### src/rtl/rv32_control_unit.sv
// Registered RV32I decoder: turns the fetched instruction word into ALU op, immediate,
// register addresses, load/store sub-ops and enables, all presented one cycle later.
module rv32_control_unit (
  input  logic        clk,
  input  logic        reset,
  input  logic [31:0] instruction,
  output logic [4:0]  alu_op,
  output logic [11:0] immediate,
  output logic [2:0]  load_operation,
  output logic [2:0]  store_operation,
  output logic        jump,
  output logic [4:0]  reg_read_address1,
  output logic [4:0]  reg_read_address2,
  output logic [4:0]  reg_write_address,
  output logic        mem_read_enable,
  output logic        mem_write_enable,
  output logic        reg_read_enable,
  output logic        reg_write_enable,
  output logic        illegal
);

  // No handshake: a fresh decode is registered every cycle, valid one cycle after the
  // instruction is sampled; reset forces the NOP decode.
  localparam logic [6:0] OP_R     = 7'b0110011;
  localparam logic [6:0] OP_I     = 7'b0010011;
  localparam logic [6:0] OP_LOAD  = 7'b0000011;
  localparam logic [6:0] OP_STORE = 7'b0100011;
  localparam logic [6:0] OP_JALR  = 7'b1100111;
  localparam logic [4:0] ALU_NOP  = 5'd31;

  logic [6:0] opcode;
  logic [2:0] funct3;
  logic [6:0] funct7;
  logic [4:0] rs1, rs2, rd;

  assign opcode = instruction[6:0];
  assign funct3 = instruction[14:12];
  assign funct7 = instruction[31:25];
  assign rs1    = instruction[19:15];
  assign rs2    = instruction[24:20];
  assign rd     = instruction[11:7];

  logic [4:0]  d_alu;
  logic [11:0] d_imm;
  logic [2:0]  d_ld, d_st;
  logic        d_jump;
  logic [4:0]  d_rs1, d_rs2, d_rd;
  logic        d_mre, d_mwe, d_rre, d_rwe, d_ill;
  logic        writes_rd;

  always_comb begin
    d_alu     = ALU_NOP;
    d_imm     = 12'd0;
    d_ld      = 3'd0;
    d_st      = 3'd0;
    d_jump    = 1'b0;
    d_rs1     = 5'd0;
    d_rs2     = 5'd0;
    d_rd      = 5'd0;
    d_mre     = 1'b0;
    d_mwe     = 1'b0;
    d_rre     = 1'b0;
    d_rwe     = 1'b0;
    d_ill     = 1'b0;
    writes_rd = 1'b0;

    case (opcode)
      OP_R: begin
        d_rs1     = rs1;
        d_rs2     = rs2;
        d_rd      = rd;
        writes_rd = 1'b1;
        case (funct3)
          3'b000:  d_alu = funct7[5] ? 5'd1 : 5'd0;
          3'b001:  d_alu = 5'd2;
          3'b010:  d_alu = 5'd3;
          3'b011:  d_alu = 5'd4;
          3'b100:  d_alu = 5'd5;
          3'b101:  d_alu = funct7[5] ? 5'd7 : 5'd6;
          3'b110:  d_alu = 5'd8;
          default: d_alu = 5'd9;
        endcase
        // Only SUB and SRA may carry the alternate funct7.
        if (!(funct7 == 7'b0000000 ||
              (funct7 == 7'b0100000 && (funct3 == 3'b000 || funct3 == 3'b101))))
          d_ill = 1'b1;
      end
      OP_I: begin
        d_rs1     = rs1;
        d_rd      = rd;
        d_imm     = instruction[31:20];
        writes_rd = 1'b1;
        case (funct3)
          3'b000: d_alu = 5'd10;
          3'b010: d_alu = 5'd11;
          3'b011: d_alu = 5'd12;
          3'b100: d_alu = 5'd13;
          3'b110: d_alu = 5'd14;
          3'b111: d_alu = 5'd15;
          3'b001: begin
            d_alu = 5'd16;
            d_imm = {7'd0, rs2};
            if (funct7 != 7'b0000000) d_ill = 1'b1;
          end
          default: begin
            d_alu = instruction[30] ? 5'd18 : 5'd17;
            d_imm = {7'd0, rs2};
            if ({instruction[31], instruction[29:25]} != 6'd0) d_ill = 1'b1;
          end
        endcase
      end
      OP_LOAD: begin
        d_alu     = 5'd19;
        d_rs1     = rs1;
        d_rd      = rd;
        d_imm     = instruction[31:20];
        d_ld      = funct3;
        d_mre     = 1'b1;
        writes_rd = 1'b1;
        if (funct3 == 3'b011 || funct3 == 3'b110 || funct3 == 3'b111) d_ill = 1'b1;
      end
      OP_STORE: begin
        d_alu = 5'd20;
        d_rs1 = rs1;
        d_rs2 = rs2;
        d_imm = {instruction[31:25], instruction[11:7]};
        d_st  = funct3;
        d_mwe = 1'b1;
        if (funct3 > 3'b010) d_ill = 1'b1;
      end
      OP_JALR: begin
        d_alu     = 5'd21;
        d_rs1     = rs1;
        d_rd      = rd;
        d_imm     = instruction[31:20];
        d_jump    = 1'b1;
        writes_rd = 1'b1;
        if (funct3 != 3'b000) d_ill = 1'b1;
      end
      default: d_ill = 1'b1;
    endcase

    // A malformed encoding must not leak any partial decode downstream.
    if (d_ill) begin
      d_alu  = ALU_NOP;
      d_imm  = 12'd0;
      d_ld   = 3'd0;
      d_st   = 3'd0;
      d_jump = 1'b0;
      d_rs1  = 5'd0;
      d_rs2  = 5'd0;
      d_rd   = 5'd0;
      d_mre  = 1'b0;
      d_mwe  = 1'b0;
    end else begin
      d_rre = 1'b1;
      d_rwe = writes_rd && (rd != 5'd0);
    end
  end

  always_ff @(posedge clk) begin
    if (reset) begin
      alu_op            <= ALU_NOP;
      immediate         <= 12'd0;
      load_operation    <= 3'd0;
      store_operation   <= 3'd0;
      jump              <= 1'b0;
      reg_read_address1 <= 5'd0;
      reg_read_address2 <= 5'd0;
      reg_write_address <= 5'd0;
      mem_read_enable   <= 1'b0;
      mem_write_enable  <= 1'b0;
      reg_read_enable   <= 1'b0;
      reg_write_enable  <= 1'b0;
      illegal           <= 1'b0;
    end else begin
      alu_op            <= d_alu;
      immediate         <= d_imm;
      load_operation    <= d_ld;
      store_operation   <= d_st;
      jump              <= d_jump;
      reg_read_address1 <= d_rs1;
      reg_read_address2 <= d_rs2;
      reg_write_address <= d_rd;
      mem_read_enable   <= d_mre;
      mem_write_enable  <= d_mwe;
      reg_read_enable   <= d_rre;
      reg_write_enable  <= d_rwe;
      illegal           <= d_ill;
    end
  end

endmodule

### config.mk
export PLATFORM = ihp-sg13g2
export DESIGN_NAME = rv32_control_unit
export DESIGN_NICKNAME = d
export VERILOG_FILES = /design/src/rtl/rv32_control_unit.sv
export SDC_FILE = /design/constraint.sdc
export NUM_CORES = 1
export LEC_CHECK = 0
export ABC_AREA = 1
export BUFFER_PORTS_ARGS = -buffer_cell sg13g2_buf_2
export CAP_MARGIN = 20
export CORE_AREA = 20 20 102 105
export CTS_BUF_LIST = sg13g2_buf_4
export DETAILED_ROUTE_END_ITERATION = 6
export DIE_AREA = 0 0 122 125
export MAX_ROUTING_LAYER = Metal4
export PLACE_DENSITY = 0.85
export SYNTH_ARGS = -nofsm -noshare
export SYNTH_HDL_FRONTEND = slang
export SYNTH_SLANG_ARGS = --single-unit
### constraint.sdc
create_clock -name clk -period 1.8 [get_ports clk]
set_clock_uncertainty 0.1 [all_clocks]
set_input_delay 0.27 -clock clk [delete_from_list [all_inputs] [get_ports clk]]
set_output_delay 0.27 -clock clk [all_outputs]
set_load 0.05 [all_outputs]
[Word-level counts from Yosys, hierarchy flattened]
Cells that the tools add are included.
Word-level totals
  input port bits: 34
  memories kept: 0
  output and inout port bits: 44
  logic and storage cells: 76
  register bits after elaboration: 44
  bits in writable memories: 0
  ROM bits: 0
  latch bits: 0
Operators by class
  shifts and indexed selects: 0
  magnitude comparators: 1
  divide/modulo/power cells: 0
  multiplexer cells: 21
  equal/unequal tests: 13
  $add $sub $neg: 0
  reduce and logical (&&, ||, !) cells: 23
  bitwise gates (word level): 5
  $mul: 0
Operator list (number)
  $pmux W12 S3: 1
  $pmux W5 S7: 1
  $pmux W4 S7: 1
  $pmux W5 S5: 1
  $eq A7 B6 Y1 const B: 3
  $reduce_or A3 Y1: 5
  $mux W1: 13
  $eq A3 B3 Y1 const B: 4
  $mux W12: 1
  $eq A7 B2 Y1 const B: 1
  $eq A7 B5 Y1 const B: 1
  $eq A7 B7 Y1 const B: 1
  $logic_not A7 Y1: 1
  $reduce_bool A7 Y1: 1
  $eq A3 B2 Y1 const B: 2
  $reduce_bool A6 Y1: 1
  $reduce_or A2 Y1: 3
  $reduce_or A6 Y1: 1
  $not A1 Y1: 5
  $pmux W1 S5: 1
  $reduce_bool A5 Y1: 1
  $reduce_or A5 Y1: 1
  $logic_or A1 B1 Y1: 4
  $reduce_or A4 Y1: 1
  7 further kinds: 8

[Depth between registers and ports, before layout]
Gate-level depths: netlist (run 1).
  word-level depth: 7
  mapped depth: 12
  depth with buffers taken out: 11

[Least setup slack after synthesis (run 1)]
OpenSTA, ideal clock, no wires.
  kind: input -> register
  from: in instruction[0]
  to: reg store_operation[1]
  buffers on the path: 2
  library setup time: 0.131 ns
  slack: 0.496 ns
  data arrival time: 1.072 ns
  cell stages on the path: 9
  required time: 1.569 ns
  path through: nand2_2 -> nor3_2 -> nand2_2 -> and2_1 -> nand3_1 -> nand3_1 -> buf_4 -> buf_8 -> nor3_1
On the way
  word-level cells in the longest chain between the ends: 3
  elaborated cells on any way between the ends: 8
  classes of those cells: eq/ne: 5; mux: 1; bitwise: 1; reduce/logical: 1
Ends and longest elaborated chain
  start: declaration: line 6  | input logic [31:0] instruction,
  $eq A7 B7 Y1 (tied with other cells): line 67  | case (opcode)
  $pmux W1 S5 or $not A1 Y1 (tied branches)
  $reduce_or A3 Y1 (no source line) (*)
  end signal: assignment: line 180  | store_operation <= d_st;
  end: declaration: line 10  | output logic [2:0] store_operation,
Mark *: on every way between the ends. The rest lies on a longest branch, timed or not.
A chain may end at the register's enable or synchronous reset.

[Worst setup path after layout (run 1)]
  from: in instruction[3]
  to: reg immediate[7]
On the way
  word-level cells in the longest chain between the ends: 3
  elaborated cells on any way between the ends: 9
  classes of those cells: eq/ne: 5; mux: 2; reduce/logical: 2
Ends and longest elaborated chain
  $eq A7 B7 Y1 (tied with other cells): line 67
  $pmux W1 S5 or $reduce_or A2 Y1 (tied branches)
  $reduce_or A2 Y1 (no source line) or $pmux W12 S3 (tied branches)
  end signal: assignment: line 178  | immediate <= d_imm;
  end: declaration: line 8  | output logic [11:0] immediate,
Several ways; a longest one is shown, not always the timed one.

==> impl_metrics.csv, run 1 <==
group,metric,value,unit
drt,drtPass1Iterations,4,
global_route,grt_max_degree,9,
sta,hold_viol,0,
setup_path,crit_required,1780,ps
setup_path,cp-startpoint,"instruction[3]",
worst_hold_path,hold_end,"illegal",
outcome,status,"finished clean",
cts,cts_resized,0,
sta,setup_tns,0,ps
sta,fin_crit_sh,81.2,%
global_route,grt_util_all_layers,9.15,%
floorplan,die_area,15300,sq um
floorplan,rows,21,
floorplan,dieHeight,125,microns
flow_run,maxCapViolations,0,
setup_path,path_class,"input port to flip-flop",
drt,drt_wl_total,7.14,mm
layout,syn_to_final_growth,32.4,%
layout,fillers,298,
synthesis,synth_ff_type,"dfrbpq_1",
floorplan,start_util,55.1,%
floorplan,ios,78,
floorplan,dieWidth,122,microns
synthesis,yosysTopAreaCell,"dfrbpq_1",
sta,slew_headroom,84.6,%
worst_hold_path,hp-start,"reset",
sta,setup_viol,0,
global_route,first_global_vias,1603,
sta,slew_violations,0,
layout,fin_area,4720,sq um
global_route,antenna_found_initial,0,
synthesis,synth_area,3570,sq um
global_route,grt_pass1_wl,10.6,mm
drt,vias_per_cell,4.82,
synthesis,avgSynthCellArea,17.8,sq um
synthesis,synth.most_common_cell,"dfrbpq_1",
placement,dp_hpwl,6.13,mm
sta,max_freq,684,MHz
drt,postRouteAntennaNets,0,
sta,fin_crit,1460,ps
drt,vias,1629,
pwr,power.leakage,138,nW
pwr,power.density,380,nW/um^2
worst_hold_path,hold_path_class,"input port to flip-flop",
drt,wl_metal2,4.09,mm
sta,worstMarginPinSlew,387,ps
cts,cts_hold_buf,0,
cts,cts_inserted_buffers,9,
sta,fin_hold_ws,62.9,ps
drt,metal3_wirelength,2.80,mm
cts,cts-root-buf,"buf_4",
cts,htree_levels,3,
floorplan,design.core.area,6480,sq um
synthesis,netlist-cell-type-count,22,
drt,route.metal4.wl,251,microns
synthesis,synth_seq_cells,44,
sta,rsz0062_at_grt,"false",
synthesis,syn_inst,200,
worst_hold_path,whs_path_depth,2,
cts,cts.path.max_buffers,2,
cts,cts.sinks,44,
layout,drive_gt1_share,31.7,%
setup_path,worstPathMaxFanout,8,
cts,cts_setup_buffers,0,
drt,drc,0,
synthesis,yosys_warnings,1,
drt,wl_per_cell,21.1,microns
placement,placed_area,4570,sq um
cts,cts_tree,"done",
cts,path_clk_slew,40,ps
synthesis,synth_common_cells,"dfrbpq_1 (44), nand2_1 (34), nor3_1 (24)",
pwr,ir_worst_vdd,0.00293,V
layout,num_antenna_cells,0,
drt,drt_iter0_drc,88,
setup_path,crit_path_end_kind,"flip-flop",
placement,place_congestion,0.654,
layout,nets,370,
setup_path,startpoint_type,"input port",
synthesis,ys_seq_area_share,60.4,%
synthesis,ys_top_cells_by_area,"dfrbpq_1 (60%), nand2_1 (6.9%), nor3_1 (6.1%), nor3_2 (5.0%), nand3_1 (3.3%)",
global_route,overflow,0,
placement,io_buffer_count,77,
synthesis,yosys.area.top_type_share,60.4,%
floorplan,n_tap_cell,0,
sta,drv_fanout,0,
setup_path,critPathArrivalTime,1450,ps
## power breakdown
group | total, mW | internal (mW) | switching [mW]
registers | 1.31 | 1.31 | 0.000765
logic | 0.0965 | 0.0353 | 0.0612
clock network | 0.389 | 0.190 | 0.199
total | 1.79 | 1.53 | 0.261
## metrics by stage
step / util, % / instances / total power [mW] / worst slack (ps)
6_report: 72.9 / 338 / 1.79 / 339
5_1_grt: 72.9 / 338 / 1.85 / 194
4_1_cts: 72.9 / 338 / 1.80 / 361
3_5_place_dp: 70.6 / 325 / 1.42 / 130
3_3_place_gp: 70.6 / 325 / 1.42 / 171
2_1_floorplan: - / 243 / 1.38 / 496
## layout by cell type (no fill, tap or decap), types with 2 or more instances in the layout
cell,n
buf_4,9
nand2_1,34
nor3_2,11
dfrbpq_1,44
nand2_2,3
inv_1,24
nand3_1,13
nand3b_1,2
nor2b_1,8
inv_2,4
nor3_1,24
nand2b_1,2
and2_1,2
tiehi,44
nor2_1,12
a21oi_1,6
buf_2,79
buf_1,7
a22oi_1,5
## per-layer routing
layer	up-vias	track usage, %	part of all wire, %
Metal1	916	-	-
Metal2	667	17.8	57
Metal3	46	9.56	39
Metal4	0	0	3.5
Metal5	-	-	0
## cells by family (layout without fill, tap and decap cells)
kind of cell / count (synthesis) / after routing / share of synthesized area [%]
AND/OR/NAND/NOR: 112 / 112 / 28.8
flip-flops: 44 / 44 / 60.4
buffers and inverters: 29 / 124 / 6.66
AO/OA/AOI/OAI: 13 / 13 / 3.71
other: 2 / 45 / 0.407
## final cells by class
cell class	count	area (sq um)	share of cell area, %
sequential	44	2160	45.6
multi-input combinational	125	1160	24.6
timing repair buffer	87	791	16.7
tie	45	327	6.91
inverter	24	138	2.92
clock buffer	9	131	2.76
clock inverter	4	21.8	0.461
## flip-flops by register name (all words and copies together) (netlist names), 3 cells and up
| name | count |
|---|---|
| reg_write_address | 5 |
| reg_read_address2 | 5 |
| reg_read_address1 | 5 |
| store_operation | 3 |
| alu_op | 5 |
| immediate | 12 |
| load_operation | 3 |
## how the worst max path moves through the flow
stage | slack [ps] | endpoint | depth (start not counted)
2_1_floorplan | 500 | store_operation[1] | 9
3_3_place_gp | 170 | immediate[6] | 10
3_5_place_dp | 130 | immediate[7] | 11
4_1_cts | 360 | immediate[7] | 11
5_1_grt | 190 | immediate[7] | 11
6_report | 340 | immediate[7] | 11
## critical path: stages
cell     delay [ps]
buf_2            70
inv_1            40
nand2_2          60
nor3_2          130
nand2_2         130
and2_1          130
nand3_1          60
nand3_1         130
buf_2           150
buf_1           160
nor3_1          110
Power figures use the tool's default switching activity.
==> run 2, diff against run 1 <==
- CORE_AREA: 20 20 102 105 -> 20 20 85 135
- DIE_AREA: 0 0 122 125 -> 0 0 105 155
- PLACE_DENSITY: 0.85 -> 0.79
- clock period: 1.8 -> 1.4 ns (I/O delays scaled with it)
==> impl_metrics.csv, run 2 (synthesis gave the netlist of run 1 again) <==
group,metric,value,unit
outcome,status,"finished clean",
drt,wl_per_cell,20.5,microns
layout,regArea,2160,sq um
setup_path,startpoint_type,"input port",
sta,setup_viol,0,
sta,rsz0062_at_grt,"false",
cts,cts.sinks,44,
setup_path,crit_path_end_kind,"flip-flop",
cts,cts_tree,"done",
placement,place_congestion,0.671,
floorplan,rows,29,
floorplan,design.core.area,7100,sq um
drt,vias_per_cell,4.70,
layout,largest_reg_flops,12,
cts,cts_inserted_buffers,9,
cts,cts-root-buf,"buf_4",
pwr,power.density,473,nW/um^2
floorplan,dieWidth,105,microns
drt,vias,1663,
drt,drtPass1Iterations,4,
layout,largest-register,"immediate",
placement,io_buffer_count,77,
cts,cts.path.max_buffers,2,
global_route,antenna_found_initial,0,
layout,syn_to_final_growth,36.7,%
setup_path,critPathArrivalTime,1200,ps
global_route,grt_pass1_wl,10.7,mm
sta,worstMarginPinSlew,278,ps
layout,num_antenna_cells,0,
layout,final_common_cell,"buf_2",
sta,fin_crit_sh,86.6,%
sta,hold_viol,0,
flow_run,maxCapViolations,0,
floorplan,dieHeight,155,microns
drt,drt_iter0_drc,90,
pwr,power.leakage,162,nW
sta,max_freq,825,MHz
placement,dp_hpwl,6.29,mm
drt,postRouteAntennaNets,0,
global_route,overflow,0,
worst_hold_path,hold_path_class,"input port to flip-flop",
cts,cts_resized,0,
cts,path_clk_slew,40,ps
global_route,first_global_vias,1605,
sta,slew_headroom,88.9,%
layout,layout_common_cells,"buf_2 (80), dfrbpq_1 (44), tiehi (44)",
sta,drv_fanout,0,
floorplan,ios,78,
sta,slew_violations,0,
setup_path,path_class,"input port to flip-flop",
layout,drive_gt1_share,31.9,%
sta,fin_ws,188,ps
layout,fillers,368,
layout,nets,386,
sta,fin_crit,1210,ps
floorplan,start_util,50.2,%
floorplan,n_tap_cell,0,
drt,drc,0,
setup_path,worstPathMaxFanout,8,
pwr,ir_worst_vdd,0.00473,V
drt,drt_wl_total,7.25,mm
placement,place_ws,-30.4,ps
setup_path,crit_required,1380,ps
floorplan,die_area,16300,sq um
layout,multiInputGateArea,1160,sq um
cts,htree_levels,3,
global_route,grt_util_all_layers,8.83,%
global_route,grt_max_degree,9,
layout,postLayoutCoreUtil,68.7,%
==> run 2: cell count changes in the layout (fill, tap and decap cells not counted), sizes merged <==
cell and change:
dlygate4sd3 +1, buf +15
==> run 2: final timing paths <==
check / startpoint / to / slack [ps] / depth (start not counted)
setup / recovery: instruction[0] / reg_read_address2[2] / 190 / 11
hold / removal: instruction[18] / reg_read_address1[3] / 30 / 2
==> run 2: power breakdown <==
group | internal, mW | switching [mW]
logic | 0.0507 | 0.0810
clock network | 0.244 | 0.248
registers | 1.68 | 0.000986
total | 1.98 | 0.330
==> run 2: repair_timing <==
action,in CTS,in global routing
hold endpoints to repair,0,1
hold buffers,0,1
setup buffers,0,0
==> run 2: critical path: stages <==
cell and delay [ps]:
buf_2 60, nand2_2 80, inv_1 40, nand3_1 100, nor2_1 110, inv_1 100
nand3_1 80, nand3_1 120, buf_4 130, buf_4 90, nor3_1 90
==> run 2: through the flow <==
stage / TNS (ps) / hold WS [ps] / cells / cell area, sq um / total power, mW
2_1_floorplan: 0 / 163 / 243 / 3880 / 1.77
3_3_place_gp: 0 / 230 / 340 / 4710 / 1.83
3_5_place_dp: -291 / 238 / 340 / 4710 / 1.83
4_1_cts: 0 / 1.17 / 353 / 4860 / 2.32
5_1_grt: 0 / 10.9 / 354 / 4880 / 2.37
6_report: 0 / 35.0 / 354 / 4880 / 2.31
==> run 2: cell type report <==
type | instances | area share (%)
Inverter | 24 | 2.83
Sequential cell | 44 | 44.2
Tie cell | 45 | 6.69
Timing Repair Buffer | 103 | 19.4
Multi-Input combinational cell | 125 | 23.8
Clock buffer | 9 | 2.68
Clock inverter | 4 | 0.446
==> run 2: metal layers <==
layer / track usage [%] / routed length (microns)
Metal2: 19.3 / 4530
Metal5: - / 0
Metal3: 7.28 / 2310
Metal4: 0.391 / 399
==> run 3, diff against run 2 <==
- CORE_AREA: 20 20 85 135 -> 20 20 93 132
- DIE_AREA: 0 0 105 155 -> 0 0 113 152
- PLACE_DENSITY: 0.79 -> 0.76
- clock period: 1.4 -> 1 ns (I/O delays scaled with it)
==> impl_metrics.csv, run 3 (synthesis gave the netlist of run 1 again) <==
group,metric,value,unit
sta,slew_violations,0,
drt,drc,0,
layout,largest_reg_flops,12,
sta,drv_fanout,0,
placement,dp_hpwl,6.39,mm
floorplan,die_area,17200,sq um
setup_path,crit_required,1010,ps
layout,syn_to_final_growth,69.6,%
floorplan,dieWidth,113,microns
outcome,violations,"setup timing",
sta,fin_crit,1170,ps
drt,wl_per_cell,22.3,microns
cts,path_clk_slew,40,ps
drt,vias_per_cell,4.90,
cts,htree_levels,3,
worst_hold_path,hold_path_class,"input port to flip-flop",
placement,place_congestion,0.660,
layout,stdcell_count,421,
layout,largest-register,"immediate",
drt,drtPass1Iterations,4,
cts,cts_inserted_buffers,9,
drt,vias,2062,
flow_run,maxCapViolations,0,
floorplan,dieHeight,152,microns
sta,max_freq,852,MHz
layout,nets,453,
drt,drt_wl_total,9.41,mm
layout,drive_gt1_share,43.7,%
global_route,first_global_vias,1951,
floorplan,start_util,46.5,%
global_route,overflow,0,
outcome,status,"complete, but fails checks",
global_route,grt_util_all_layers,9.92,%
setup_path,critPathArrivalTime,1180,ps
drt,postRouteAntennaNets,0,
floorplan,n_tap_cell,0,
pwr,power.density,557,nW/um^2
floorplan,ios,78,
sta,slew_headroom,92.3,%
cts,cts-root-buf,"buf_4",
sta,setup_tns,-5530,ps
pwr,power.leakage,152,nW
sta,fin_ws,-174,ps
placement,io_buffer_count,77,
placement,dpl.cell_count,375,
global_route,grt_pass1_wl,13.2,mm
sta,rsz0062_at_grt,"true",
floorplan,rows,28,
global_route,grt_max_degree,9,
setup_path,startpoint_type,"input port",
sta,hold_viol,0,
setup_path,crit_path_end_kind,"flip-flop",
floorplan,design.core.area,7670,sq um
layout,layout_common_cells,"buf_2 (78), buf_1 (61), dfrbpq_1 (44), tiehi (44)",
sta,setup_viol,43,
setup_path,worstPathMaxFanout,8,
layout,final_common_cell,"buf_2",
pwr,ir_worst_vdd,0.00570,V
cts,cts.sinks,44,
setup_path,path_class,"input port to flip-flop",
drt,drt_iter0_drc,143,
cts,cts_tree,"done",
global_route,antenna_found_initial,0,
layout,num_antenna_cells,0,
cts,cts.path.max_buffers,2,
sta,worstMarginPinSlew,194,ps
sta,fin_crit_sh,117,%
-- run 3: changes by cell type in the layout (fill, tap and decap cells not counted), sizes merged --
cell and delta:
dlygate4sd3 +12, buf +55
-- run 3: layer usage --
layer   GRT usage (%)  share of wire, %  vias up  wire length (microns)
Metal5              -                 0        -                      0
Metal4          0.217               7.0        0                    658
Metal3           8.17                31       98                   2960
Metal2           21.8                61      880                   5790
Metal1              -                 -     1084                      -
-- run 3: metrics by stage --
stage                     utilization, %  hold slack (ps)  cell area (sq um)  setup WS, ps  total power, mW
after global placement              65.6              171               5030          -325             2.58
after detailed placement            65.6              184               5030          -365             2.59
after CTS                           75.5             4.68               5790         -55.5             3.36
final                               78.9             19.2               6050          -174             3.37
after floorplan                        -              103               3910          -184             2.48
after global routing                78.9             3.69               6050          -216             3.48
-- run 3: path summary, 6_finish.rpt --
check       startpoint                   end  slack [ps]  depth (start not counted)
max     instruction[0]  reg_read_address1[2]        -170                         12
min    instruction[11]  reg_write_address[4]          20                          3
-- run 3: repair_timing --
item,CTS,global route
hold endpoints to repair,13,0
hold buffers,13,0
setup buffers,20,8
pin swaps,9,20
resized for setup,37,50
endpoints found under the setup margin,42,43
-- run 3: where the power goes --
group	internal, mW	switching (mW)
combinational	0.164	0.157
sequential	2.36	0.00140
clock	0.342	0.354
-- run 3: cell type report --
| cell class | instances | area, sq um |
|---|---|---|
| multi-input combinational | 125 | 1420 |
| timing repair buffer | 170 | 1830 |
| inverter | 24 | 165 |
| sequential | 44 | 2160 |
| tie | 45 | 327 |
| clock inverter | 4 | 21.8 |
| clock buffer | 9 | 131 |
| fill | 312 | 1620 |
-- run 3: critical path, stage by stage --
cell and delay [ps]:
buf_16 50, nand2_2 90, nor3_2 190, nor2b_2 160
nand2_1 80, nand2_2 40, nor2_2 40, nand3_1 70
buf_1 100, buf_8 100, buf_16 80, nor2b_2 30
